File: src/rtl/div_seq_param.sv
// div_seq_param: parametrised multi-cycle restoring divider (DIV/REM unit beside the ALU).
// WIDTH-bit signed/unsigned division with valid/ready handshakes on both sides,
// plus divide-by-zero and signed-overflow flags.
// Optional feature: define DIV_ABORT_EN to add an 'abort' input that cancels a
// job in progress.
module div_seq_param #(
    parameter int WIDTH = 16
) (
    input  logic             clk,
    input  logic             reset,
    input  logic             in_valid,
    output logic             in_ready,
    input  logic             signed_mode,
    input  logic [WIDTH-1:0] dividend,
    input  logic [WIDTH-1:0] divisor,
    output logic             out_valid,
    input  logic             out_ready,
    output logic [WIDTH-1:0] quotient,
    output logic [WIDTH-1:0] remainder,
    output logic             div_by_zero,
    output logic             overflow
`ifdef DIV_ABORT_EN
    ,
    input  logic             abort
`endif
);

    localparam logic [1:0] IDLE = 2'd0;
    localparam logic [1:0] CALC = 2'd1;
    localparam logic [1:0] FIX  = 2'd2;
    localparam logic [1:0] DONE = 2'd3;

    localparam int              CW      = $clog2(WIDTH + 1);
    localparam logic [CW-1:0]   LAST    = CW'(WIDTH - 1);
    localparam logic [WIDTH-1:0] MIN_VAL = {1'b1, {(WIDTH-1){1'b0}}};
    localparam logic [WIDTH-1:0] ONE     = {{(WIDTH-1){1'b0}}, 1'b1};

    logic [1:0]       state;
    logic [1:0]       state_next;

    // Working registers: 'work' starts as |dividend| and shifts quotient bits in
    // from the right; part_rem is the restoring partial remainder.
    logic [WIDTH-1:0] work;
    logic [WIDTH:0]   part_rem;
    logic [WIDTH-1:0] divs;
    logic [CW-1:0]    count;
    logic             sign_q;
    logic             sign_r;
    logic             dbz_pend;
    logic             ovf_pend;

    logic             abort_req;
    logic             accept;
    logic             dvd_neg;
    logic             dvs_neg;
    logic [WIDTH-1:0] dvd_abs;
    logic [WIDTH-1:0] dvs_abs;
    logic             divisor_zero;
    logic             is_ovf;
    logic [WIDTH+1:0] diff;
    logic             step_ok;

    function automatic logic [WIDTH-1:0] negate(input logic [WIDTH-1:0] v);
        return ~v + ONE;
    endfunction

`ifdef DIV_ABORT_EN
    assign abort_req = abort;
`else
    assign abort_req = 1'b0;
`endif

    assign in_ready = (state == IDLE);
    assign accept   = in_valid && in_ready;

    // Operand conditioning at accept: magnitudes, result signs and special cases
    always_comb begin
        dvd_neg      = signed_mode && dividend[WIDTH-1];
        dvs_neg      = signed_mode && divisor[WIDTH-1];
        dvd_abs      = dvd_neg ? negate(dividend) : dividend;
        dvs_abs      = dvs_neg ? negate(divisor) : divisor;
        divisor_zero = (divisor == '0);
        is_ovf       = signed_mode && (dividend == MIN_VAL) && (divisor == '1);
    end

    // One restoring step: shift in the next dividend bit and trial-subtract;
    // the extra top bit of diff is the borrow that decides whether to restore
    always_comb begin
        diff    = {part_rem, work[WIDTH-1]} - {2'b00, divs};
        step_ok = !diff[WIDTH+1];
    end

    // Next-state logic; abort only has an effect while a job is in flight
    always_comb begin
        state_next = state;
        case (state)
            IDLE: begin
                if (accept) begin
                    state_next = divisor_zero ? FIX : CALC;
                end
            end
            CALC: begin
                if (abort_req) begin
                    state_next = IDLE;
                end else if (count == LAST) begin
                    state_next = FIX;
                end
            end
            FIX: begin
                state_next = abort_req ? IDLE : DONE;
            end
            DONE: begin
                if (out_ready) begin
                    state_next = IDLE;
                end
            end
            default: state_next = IDLE;
        endcase
    end

    // State register
    always_ff @(posedge clk or posedge reset) begin
        if (reset) begin
            state <= IDLE;
        end else begin
            state <= state_next;
        end
    end

    // Datapath: latch conditioned operands at accept, then iterate MSB first
    always_ff @(posedge clk or posedge reset) begin
        if (reset) begin
            work     <= '0;
            part_rem <= '0;
            divs     <= '0;
            count    <= '0;
            sign_q   <= 1'b0;
            sign_r   <= 1'b0;
            dbz_pend <= 1'b0;
            ovf_pend <= 1'b0;
        end else begin
            if (accept) begin
                work     <= divisor_zero ? dividend : dvd_abs;
                part_rem <= '0;
                divs     <= dvs_abs;
                count    <= '0;
                sign_q   <= dvd_neg ^ dvs_neg;
                sign_r   <= dvd_neg;
                dbz_pend <= divisor_zero;
                ovf_pend <= is_ovf;
            end else if (state == CALC) begin
                part_rem <= step_ok ? diff[WIDTH:0] : {part_rem[WIDTH-1:0], work[WIDTH-1]};
                work     <= {work[WIDTH-2:0], step_ok};
                count    <= (count == LAST) ? '0 : count + CW'(1);
            end
        end
    end

    // Result registers: sign fix-up in FIX, held in DONE, flags cleared on accept
    always_ff @(posedge clk or posedge reset) begin
        if (reset) begin
            out_valid   <= 1'b0;
            quotient    <= '0;
            remainder   <= '0;
            div_by_zero <= 1'b0;
            overflow    <= 1'b0;
        end else begin
            if (accept) begin
                div_by_zero <= 1'b0;
                overflow    <= 1'b0;
            end else if (state == FIX && !abort_req) begin
                out_valid <= 1'b1;
                if (dbz_pend) begin
                    quotient    <= '1;
                    remainder   <= work;
                    div_by_zero <= 1'b1;
                    overflow    <= 1'b0;
                end else begin
                    quotient    <= sign_q ? negate(work) : work;
                    remainder   <= sign_r ? negate(part_rem[WIDTH-1:0]) : part_rem[WIDTH-1:0];
                    div_by_zero <= 1'b0;
                    overflow    <= ovf_pend;
                end
            end else if (state == DONE && out_ready) begin
                out_valid <= 1'b0;
            end
        end
    end

endmodule

File: config.mk
export PLATFORM = ihp-sg13g2
export DESIGN_NAME = div_seq_param
export DESIGN_NICKNAME = d
export VERILOG_FILES = /design/src/rtl/div_seq_param.sv
export SDC_FILE = /design/constraint.sdc
export NUM_CORES = 1
export LEC_CHECK = 0
export ABC_AREA = 1
export BUFFER_PORTS_ARGS = -buffer_cell sg13g2_buf_2
export CORE_MARGIN = 20
export CORE_UTILIZATION = 35
export DETAILED_ROUTE_END_ITERATION = 8
export PLACE_DENSITY = 0.57
export SYNTH_ARGS = -nofsm -noshare
export SYNTH_HDL_FRONTEND = slang
export SYNTH_SLANG_ARGS = --single-unit
File: constraint.sdc
create_clock -name clk -period 2.3 [get_ports clk]
set_clock_uncertainty 0.2 [all_clocks]
set_input_delay 0.46 -clock clk [delete_from_list [all_inputs] [get_ports clk]]
set_output_delay 0.46 -clock clk [all_outputs]
set_load 0.01 [all_outputs]
* Yosys cells after proc, flatten, opt, wreduce, memory -nomap -nowiden
Index checks and enable logic that the tools add are counted.
Operators by class: $add $sub $neg 6, equal/unequal tests 9, multiplexer cells 28, bitwise operators 6, reductions and logical operators 15
Operators with widths (count):
- $mux 16 | 9
- $add 16x1->16 const B | 4
- $not 16->16 | 4
- $mux 17 | 3
- $eq 16x16->1 const B | 2
- $sub 18x16->18 | 1
- $logic_not 16->1 | 1
- $mux 5 | 3
- $mux 1 | 8
- $mux 2 | 4
- $pmux 2 s4 | 1
- $logic_and 1x1->1 | 6
- $reduce_bool 2->1 | 3
- $add 5x1->5 const B | 1
- $eq 5x4->1 const B | 1
- $eq 2x2->1 const B | 2
- $ne 2x2->1 const B | 2
- $reduce_and 2->1 | 2
- $reduce_and 3->1 | 1
- $eq 2x1->1 const B | 1
- $logic_not 2->1 | 1
- $ne 2x1->1 const B | 1
- $logic_not 1->1 | 1
- $not 1->1 | 1
- $xor 1x1->1 | 1
Word-level totals: bits in registers 95, bits of input ports 37, output and inout port bits 36, logic and storage cells 78

* Longest topological paths before layout
Gate-level depths: netlist of the first run.
depth after elaboration 5, gate-level depth with buffers 27

* Worst setup path after synthesis of the first run
OpenSTA, ideal clock, no wires.
path type in2reg, start point in divisor[0], end point reg work[3], setup time 0.130 ns, data arrival time 1.978 ns, required time 1.970 ns, path slack -0.008 ns, cell stages on the path 21, path buffers 1, cells stage by stage nor2_2 > nand3b_1 > nor2_1 > inv_1 > nor2_2 > inv_1 > nor3_1 > nand2b_1 > nor2_2 > inv_1 > nor3_1 > nand2b_1 > nor2_2 > inv_1 > nor2_2 > a21oi_1 > buf_4 > nand2_1 > xnor2_1 > o21ai_1 > o21ai_1
On the way: longest elaborated chain between the ends 3
Ends and longest elaborated chain:
- from (decl) | line 15 | input logic [WIDTH-1:0] divisor,
- $logic_not 16->1 | line 82 | divisor_zero = (divisor == '0);
- $mux 16 | line 143 | work <= divisor_zero ? dividend : dvd_abs;
- $mux 16 | line 142 | if (accept) begin
- to (signal assigned) | line 143
- to (signal assigned) | line 153 | work <= {work[WIDTH-2:0], step_ok};
- to (decl) | line 43 | logic [WIDTH-1:0] work;
Every way passes these cells. A chain may end at the register's enable or synchronous reset.

* Worst setup path in the final report of the first run
start point reg part_rem[1], end point reg part_rem[16]
On the way: longest elaborated chain between the ends 4
Ends and longest elaborated chain:
- from (decl) | line 44 | logic [WIDTH:0] part_rem;
- from (signal assigned) | line 152 | part_rem <= step_ok ? diff[WIDTH:0] : {part_rem[WIDTH-1:0], work[WIDTH-1]};
- $sub 18x16->18 | line 89 | diff = {part_rem, work[WIDTH-1]} - {2'b00, divs};
- $mux 17 | line 152
- $mux 17 | line 151 | end else if (state == CALC) begin
- $mux 17 | line 142
Every way passes these cells. The select of a mux whose other input is x is not followed.

==> results_dict.tcl, run 1 <==
set metrics [dict create \
    status "finished with violations" \
    violations "fanout limit, setup timing" \
    routed-wl-metal3_mm 11.45 \
    finalCriticalPeriod_ns 2.366 \
    p_leak_uw 1.143 \
    overflow 0 \
    start_kind "flip-flop" \
    syn_area_sq_um 11000 \
    min_period_over_period_pct 102.9 \
    start_util_pct 35.80 \
    dr_total_vias 5791 \
    core_area_sq_um 30710 \
    critPathTopFamily "simple AND/OR/NAND/NOR gates" \
    rsz0062_at_grt "true" \
    cp_max_fo 5 \
    antenna_found_initial 0 \
    metal4_length_um 345 \
    grt_util_metal2_pct 15.31 \
    die_area_sq_um 47190 \
    ys_ff_latch 95 \
    worst_slew_pin_slew_ns 0.3143 \
    tap_cells 0 \
    clock_path_buffers 2 \
    clk_pin_slew_worst_paths_ns 0.03 \
    arrival_ns 2.35 \
    fin_hold_ws_ns 0.08096 \
    port_buffers 72 \
    numCtsBuffers 17 \
    synth_cell_types 28 \
    grt_use_total_pct 6.774 \
    first_pass_iters 4 \
    place_congestion 0.5341 \
    synth_fp_nets 856 \
    hold_viol 0 \
    dp_slack_ns -0.2416 \
    max_freq_ghz 0.4227 \
    htreeDepth 4 \
    avgRoutedWirePerCell_um 22.80 \
    first_iter_violations 203 \
    crit_required_ns 2.28 \
    hp-class "reg -> reg" \
    cts_root_buffer "buf_8" \
    busiest_layer "Metal2" \
    clk_latency_ns 0.30 \
    critical_path.n_buffers_inverters 2 \
    placed_area_sq_um 12310 \
    r2r_slack_ns -0.07 \
    io_pins 73 \
    slowest_stage "dfrbpq_1" \
    ir_drop_v 0.02244 \
    power_per_cell_area_nw_per_um2 695.7 \
    drv_fanout 1 \
    grt_use_metal4_pct 0 \
    cp_common_cell "nand2_2" \
    drc 0 \
    grt_pass1_wl_mm 36.98 \
    fin_nets 1078 \
    max_stage_delay_ns 0.22 \
    avgSynthCellArea_sq_um 13.43 \
    cts_sinks 95 \
    finalSetupViolations 8 \
    cts_tree "done" \
    setup_ws_ns -0.06574 \
    avgViaCountPerCell 5.568 \
    ys_seq_area_share_pct 42.33 \
    crit_path_start "part_rem[1]$_DFFE_PP0P_" \
    fin_area_sq_um 13480 \
    grt_pass1_vias 5869 \
    die_h_um 217.2 \
    wirelength_mm 23.71 \
    die_w_um 217.2 \
    drive_gt1_share_pct 14.81 \
    rows 46 \
    syn_inst 819 \
    total_power_uw 9379 \
    areaGrowthSynthToFinish_pct 22.61 \
    rr_startpoint "part_rem[1]$_DFFE_PP0P_" \
    ant_nets 0 \
    diodes 0 \
    end_kind "flip-flop" \
    cap_violations 0 \
    grt_max_degree 17 \
    yosysWarnings 1 \
    wl_metal2_mm 11.92 \
    drv_slew 0 \
    worstSetupPathType "reg -> reg" \
    maxSlewHeadroom_pct 87.46 \
    dp_hpwl_mm 18.79 \
    holdCritStartpoint "count[4]$_DFFE_PP0P_" \
    use_metal3_pct 12.07 \
]
registers in the layout, summed over array words and instances (netlist names):
signal / count
part_rem: 17
divs: 16
quotient: 16
remainder: 16
work: 16
count: 5
state: 2
dbz_pend: 1
div_by_zero: 1
out_valid: 1
overflow: 1
ovf_pend: 1
sign_q: 1
sign_r: 1
report_power, final:
part           internal, uW  switching [uW]
registers              3300             402
logic                  1800            2320
clock network          1040             506
total                  6150            3230
worst paths after layout:
| path | end | cells after the start |
|---|---|---|
| max | part_rem[16]$_DFFE_PP0P_ | 25 |
| max in group asynchronous | divs[9]$_DFFE_PP0P_ | 4 |
| min in group asynchronous | count[0]$_DFFE_PP0P_ | 2 |
| max reg2reg | part_rem[16]$_DFFE_PP0P_ | 25 |
| min | count[4]$_DFFE_PP0P_ | 1 |
| min reg2reg | count[4]$_DFFE_PP0P_ | 1 |
routing by layer:
| layer | vias up | part of all wire [%] |
|---|---|---|
| Metal3 | 57 | 48 |
| Metal1 | 3164 | - |
| Metal2 | 2570 | 50 |
| Metal5 | - | 0 |
| Metal4 | 0 | 1.5 |
cells by family (layout without fill, tap and decap cells):
logic type,count (synthesis),in the layout,share of synthesized area [%]
xor+xnor,63,63,8.318
compound gates,191,191,16.23
flops,95,95,42.33
simple gates,325,325,24.19
buf+inv,145,366,8.928
timing repair:
item                                   4_1_cts  5_1_grt
setup endpoints to repair                   18       37
hold buffers                                 0        0
endpoints found under the hold margin        0        0
setup buffers                               37        9
pin swaps                                    4       16
resized for setup                            3       21
placed cells by master (no fill, tap or decap), drive strengths merged:
master | netlist | final
xnor2 | 55 | 55
nand2b | 19 | 19
or3 | 1 | 1
and2 | 1 | 1
nor4 | 1 | 1
o21ai | 98 | 98
nand3 | 42 | 42
nand4 | 8 | 8
nor3 | 12 | 12
inv | 101 | 102
a21oi | 66 | 66
buf | 44 | 264
dfrbpq | 95 | 95
nor2b | 7 | 7
xor2 | 8 | 8
nand2 | 145 | 145
nand3b | 3 | 3
or2 | 3 | 3
a22oi | 25 | 25
a21o | 2 | 2
nor2 | 83 | 83
layout make-up:
class / count / area (sq um)
inverters: 101 / 557.0
clock inverters: 1 / 5.443
multi-input cells: 579 / 5425
flip-flops and latches: 95 / 4656
clock buffers: 17 / 749.3
repair buffers: 247 / 2088
fillers: 1946 / 17230
cells in the mapped netlist, drive strengths merged:
cell    count  area share, %
nand2     145             10
inv       101            5.0
o21ai      98            8.1
dfrbpq     95             42
nor2       83            5.7
a21oi      66            5.4
xnor2      55            7.3
buf        44            3.9
nand3      42            3.5
a22oi      25            2.5
nand2b     19            1.6
nor3       12           0.99
nand4       8           0.79
xor2        8            1.1
nor2b       7           0.58
nand3b      3           0.35
or2         3           0.25
a21o        2           0.23
and2        1          0.083
nor4        1          0.099
or3         1           0.12
through the flow:
stage                TNS, ns  instances  util (%)
floorplan                  0        819         -
global placement      -2.535        983     40.08
detailed placement    -3.400        983     40.08
CTS                 -0.03593       1038     43.44
global route          -4.952       1040     43.89
finish               -0.2485       1040     43.89
Power figures use the tool's default switching activity.
==> run 2: changes to the inputs <==
--- a/config.mk
+++ b/config.mk
@@ -7,9 +7,10 @@
 export LEC_CHECK = 0
 export ABC_AREA = 1
 export BUFFER_PORTS_ARGS = -buffer_cell sg13g2_buf_2
-export CORE_MARGIN = 20
+export CORE_MARGIN = 24
 export CORE_UTILIZATION = 35
 export DETAILED_ROUTE_END_ITERATION = 8
+export MAX_ROUTING_LAYER = Metal4
 export PLACE_DENSITY = 0.57
 export SYNTH_ARGS = -nofsm -noshare
 export SYNTH_HDL_FRONTEND = slang
==> run 2 against run 1 <==
Compared with the run above: the run still ends with fanout limit, setup timing unresolved; total power grew 1.4%; register-to-register slack is essentially flat; clock-buffer cell count is the same.
==> results_dict.tcl, run 2 (same netlist as run 1, synthesis figures left out) <==
set metrics [dict create \
    status "finished with violations" \
    violations "fanout limit, setup timing" \
    hp-class "reg -> reg" \
    power_per_cell_area_nw_per_um2 693.5 \
    total_power_uw 9509 \
    rsz0062_at_grt "true" \
    placedCellCount 984 \
    fin_nets 1105 \
    first_pass_iters 4 \
    final_common_cell "buf_1" \
    htreeDepth 4 \
    cp_max_fo 8 \
    postCtsHoldBufs 0 \
    crit_required_ns 2.28 \
    first_iter_violations 220 \
    cap_violations 0 \
    end_kind "flip-flop" \
    core_area_sq_um 30800 \
    numCtsBuffers 17 \
    drive_gt1_share_pct 15.56 \
    port_buffers 72 \
    grt_use_total_pct 8.909 \
    worst_slew_pin_slew_ns 0.3141 \
    largest_register "part_rem" \
    drv_slew 0 \
    layout_common_cells "buf_1, nand2_1, o21ai_1, inv_1, dfrbpq_1" \
    max_freq_ghz 0.4218 \
    start_util_pct 35.70 \
    die_w_um 225.2 \
    place_congestion 0.6285 \
    overflow 0 \
    wirelength_mm 24.39 \
    clk_pin_slew_worst_paths_ns 0.03 \
    drv_fanout 1 \
    ant_nets 0 \
    avgRoutedWirePerCell_um 22.86 \
    die_area_sq_um 50730 \
    cts_root_buffer "buf_8" \
    largest_reg_flops 17 \
    avgViaCountPerCell 5.486 \
    crit_path_start "divs[0]$_DFFE_PP0P_" \
    grt_pass1_vias 6073 \
    antenna_found_initial 0 \
    hold_viol 0 \
    finalCriticalPeriod_ns 2.371 \
    tap_cells 0 \
    finalNonFillerCells 1067 \
    dp_hpwl_mm 19.17 \
    start_kind "flip-flop" \
    dr_total_vias 5854 \
    dp_slack_ns -0.2164 \
    io_pins 73 \
    areaGrowthSynthToFinish_pct 24.70 \
    grt_pass1_wl_mm 38.15 \
    drc 0 \
    cts_tree "done" \
    p_leak_uw 1.130 \
    setup_ws_ns -0.07068 \
    grt_max_degree 17 \
    min_period_over_period_pct 103.1 \
    cts_sinks 95 \
    finalSetupViolations 18 \
    arrival_ns 2.35 \
    maxSlewHeadroom_pct 87.47 \
    clk_latency_ns 0.30 \
    ir_drop_v 0.01711 \
    diodes 0 \
    holdCritStartpoint "count[4]$_DFFE_PP0P_" \
    clock_path_buffers 2 \
    worstSetupPathType "reg -> reg" \
    rr_startpoint "divs[0]$_DFFE_PP0P_" \
    rows 46 \
    die_h_um 225.2 \
]
## run 2: cell types whose count changed in the layout (fill, tap and decap cells not counted), moves of 3 or more
cell,change
nand2_2,+6
buf_1,+30
buf_4,-3
nand2_1,-6
## run 2: layout make-up
cell class | count | area, sq um
clock buffer | 17 | 749.3
clock inverter | 1 | 5.443
fill | 1966 | 17090
inverter | 101 | 560.7
multi-input combinational | 579 | 5476
sequential | 95 | 4658
timing repair buffer | 274 | 2263
## run 2: stage by stage
step / util [%] / TNS [ns] / cell area [sq um] / hold slack [ns]
4_1_cts: 43.56 / -0.01758 / 13420 / 0.08010
2_1_floorplan: - / 0 / 11000 / 0.05757
3_5_place_dp: 40.02 / -3.776 / 12330 / 0.07195
3_3_place_gp: 40.02 / -2.537 / 12330 / 0.06800
6_report: 44.52 / -0.7273 / 13710 / 0.07481
5_1_grt: 44.52 / -5.366 / 13710 / 0.08616
## run 2: report_power, final
part           internal, uW  switching, uW
Clock                  1040            495
Combinational          1870           2390
Sequential             3300            408
Total                  6220           3290
## run 2: worst max-delay path: stages (launching register included)
cell and delay [ns]:
dfrbpq_1 0.18, inv_2 0.04, nor2_2 0.03, o21ai_1 0.13
nand2_2 0.08, nand2_2 0.04, nand2_2 0.05, nand3_1 0.06
nand3_1 0.11, nand2_2 0.05, nand3_1 0.11, nand2_2 0.06
nand3_1 0.11, nand2_2 0.05, nand3_1 0.11, nand2_2 0.05
nand3_1 0.09, nand2_2 0.06, nand2_2 0.05, nand3_1 0.06
buf_2 0.09, buf_2 0.10, buf_8 0.09, nand3_1 0.08
nand2_1 0.05, nand3_1 0.08, nand2_1 0.04
## run 2: final timing paths
path                                            to  slack [ns]  cells past startpoint
hold reg to reg               count[4]$_DFFE_PP0P_        0.07                      1
hold / removal                count[4]$_DFFE_PP0P_        0.07                      1
setup reg to reg           part_rem[5]$_DFFE_PP0P_       -0.07                     26
min in group asynchronous     count[2]$_DFFE_PP0P_        0.19                      2
max in group asynchronous      divs[2]$_DFFE_PP0P_        1.19                      4
setup / recovery           part_rem[5]$_DFFE_PP0P_       -0.07                     26
## run 2: routing by layer
metal   vias to the layer above  GRT usage, %  wire (um)
Metal5                        -             -          0
Metal4                        0             0        463
Metal1                     3222             -          -
Metal3                       82         11.24      11480
Metal2                     2550         14.84      12440
## run 2: repair_timing
action,CTS,global route
setup endpoints to repair,18,38
gates resized for setup,8,30
gates cloned,0,0
setup buffers,43,28
pin swaps,5,15
==> run 3: changes to the inputs <==
--- a/config.mk
+++ b/config.mk
@@ -11,7 +11,8 @@
 export CORE_UTILIZATION = 35
 export DETAILED_ROUTE_END_ITERATION = 8
 export MAX_ROUTING_LAYER = Metal4
-export PLACE_DENSITY = 0.57
+export PLACE_DENSITY = 0.55
+export SLEW_MARGIN = 20
 export SYNTH_ARGS = -nofsm -noshare
 export SYNTH_HDL_FRONTEND = slang
 export SYNTH_SLANG_ARGS = --single-unit
==> constraint.sdc (replaced) <==
create_clock -name clk -period 2.5 [get_ports clk]
set_clock_uncertainty 0.2 [all_clocks]
set_input_delay 0.5 -clock clk [delete_from_list [all_inputs] [get_ports clk]]
set_output_delay 0.5 -clock clk [all_outputs]
set_load 0.01 [all_outputs]
==> run 3 against run 2 <==
Compared with the run above: the run ends with fanout limit unresolved; clock-buffer cell count unchanged; sequential power is 7.8% lower; total power shrank 12%; design area fell by 4.5%; sequential share of layout area rose by 1.6 points; highest routed layer unchanged.
==> results_dict.tcl, run 3 (same netlist as run 1, synthesis figures left out) <==
set metrics [dict create \
    die_w_um 225.2 \
    avgViaCountPerCell 5.621 \
    finalNonFillerCells 996 \
    grt_use_total_pct 8.647 \
    fin_hold_ws_ns 0.07577 \
    fin_area_sq_um 13090 \
    largest_register "part_rem" \
    placed_area_sq_um 12130 \
    hold_viol 0 \
    die_h_um 225.2 \
    internal-power_uw 5482 \
    cts_root_buffer "buf_8" \
    io_pins 73 \
    grt_pass1_vias 5811 \
    comb_power_share_pct 42.3 \
    start_kind "flip-flop" \
    largest_reg_flops 17 \
    num-fill-cells 1989 \
    place_congestion 0.6385 \
    cap_violations 0 \
    areaGrowthSynthToFinish_pct 19.06 \
    placedCellCount 959 \
    numCtsBuffers 17 \
    crit_required_ns 2.48 \
    clk_pin_slew_worst_paths_ns 0.03 \
    hp-class "reg -> reg" \
    power_per_cell_area_nw_per_um2 639.3 \
    rows 46 \
    dp_hpwl_mm 19.46 \
    core_area_sq_um 30800 \
    drv_fanout 1 \
    avgRoutedWirePerCell_um 23.93 \
    min_period_over_period_pct 93.61 \
    worst_slew_pin_slew_ns 0.3463 \
    overflow 0 \
    first_iter_violations 190 \
    critPathTopFamily "simple AND/OR/NAND/NOR gates" \
    port_buffers 72 \
    start_util_pct 35.70 \
    maxSlewHeadroom_pct 86.19 \
    diodes 0 \
    max_stage_delay_ns 0.17 \
    layout_common_cells "nand2_1, buf_1, inv_1, o21ai_1, dfrbpq_1" \
    final_common_cell "nand2_1" \
    antenna_found_initial 0 \
    tns_ns 0 \
    cp_common_cell "nand2_2" \
    fin_nets 1034 \
    clock_path_buffers 2 \
    ant_nets 0 \
    clk_latency_ns 0.30 \
    ir_drop_v 0.02659 \
    p_sw_uw 2886 \
    dr_total_vias 5599 \
    grt_max_degree 17 \
    p_sw_share_pct 34.48 \
    drv_slew 0 \
    p_clk_share_pct 16.9 \
    violations "fanout limit" \
    post-route-util_pct 42.51 \
    end_kind "flip-flop" \
    finalCriticalPeriod_ns 2.340 \
    tap_cells 0 \
    drc 0 \
    status "finished with violations" \
    cp_max_fo 8 \
    rsz0062_at_grt "true" \
    worstSetupPathType "reg -> reg" \
    seqPwrFrac_pct 40.8 \
    p_leak_uw 1.168 \
    cts_tree "done" \
    finalSetupViolations 0 \
    drive_gt1_share_pct 14.66 \
    critical_path.n_buffers_inverters 3 \
    htreeDepth 4 \
    wirelength_mm 23.83 \
    grt_pass1_wl_mm 36.73 \
    postCtsHoldBufs 0 \
    slowest_stage "dfrbpq_1" \
    die_area_sq_um 50730 \
    max_freq_ghz 0.4273 \
    cts_sinks 95 \
    first_pass_iters 4 \
    arrival_ns 2.32 \
]
-- run 3: cell count changes in the layout (fill, tap and decap cells not counted), sizes merged --
cell  before  now
buf      291  220
-- run 3: metrics by stage --
| stage | setup slack [ns] | power (uW) |
|---|---|---|
| after floorplan | 0.1516 | 5850 |
| after global placement | -0.03480 | 6826 |
| after detailed placement | -0.08917 | 6855 |
| after CTS | 0.01094 | 8294 |
| after global routing | -0.04724 | 9003 |
| final | 0.1597 | 8369 |
-- run 3: power by group through the flow --
stage               Clock (uW)  Combinational, uW  Sequential (uW)
finish                    1410               3540             3420
global route              1500               4010             3490
CTS                       1440               3430             3420
detailed placement           0               3420             3440
global placement             0               3390             3430
floorplan                    0               2550             3300
-- run 3: timing repair --
action                                  in CTS  in global routing
setup buffers                                0                 19
resized for setup                            0                 19
endpoints found under the setup margin       0                 22
-- run 3: per-layer routing --
metal | vias to the layer above | wire [um] | global-route usage [%] | share of wire (%)
Metal5 | - | 0 | - | 0
Metal4 | 0 | 304 | 0.05147 | 1.3
Metal3 | 52 | 11320 | 10.95 | 48
Metal2 | 2472 | 12210 | 14.30 | 51
Metal1 | 3075 | - | - | -
-- run 3: path summary, 6_finish.rpt --
path                       slack [ns]                        to                 start  cells past startpoint
min in group asynchronous        0.23      count[0]$_DFFE_PP0P_                 reset                      2
setup / recovery                 0.16   part_rem[4]$_DFFE_PP0P_   divs[1]$_DFFE_PP0P_                     25
setup reg to reg                 0.16   part_rem[4]$_DFFE_PP0P_   divs[1]$_DFFE_PP0P_                     25
max in group asynchronous        1.19  quotient[10]$_DFFE_PP0P_                 reset                      5
hold / removal                   0.08      count[4]$_DFFE_PP0P_  count[4]$_DFFE_PP0P_                      1
hold reg to reg                  0.08      count[4]$_DFFE_PP0P_  count[4]$_DFFE_PP0P_                      1
-- run 3: cell type report --
cell class,count,area [sq um],area share [%]
inverter,101,558.8,4.269
clock inverter,1,5.443,0.04158
multi-input combinational,579,5405,41.29
timing repair buffer,203,1715,13.10
clock buffer,17,749.3,5.724
sequential,95,4658,35.58
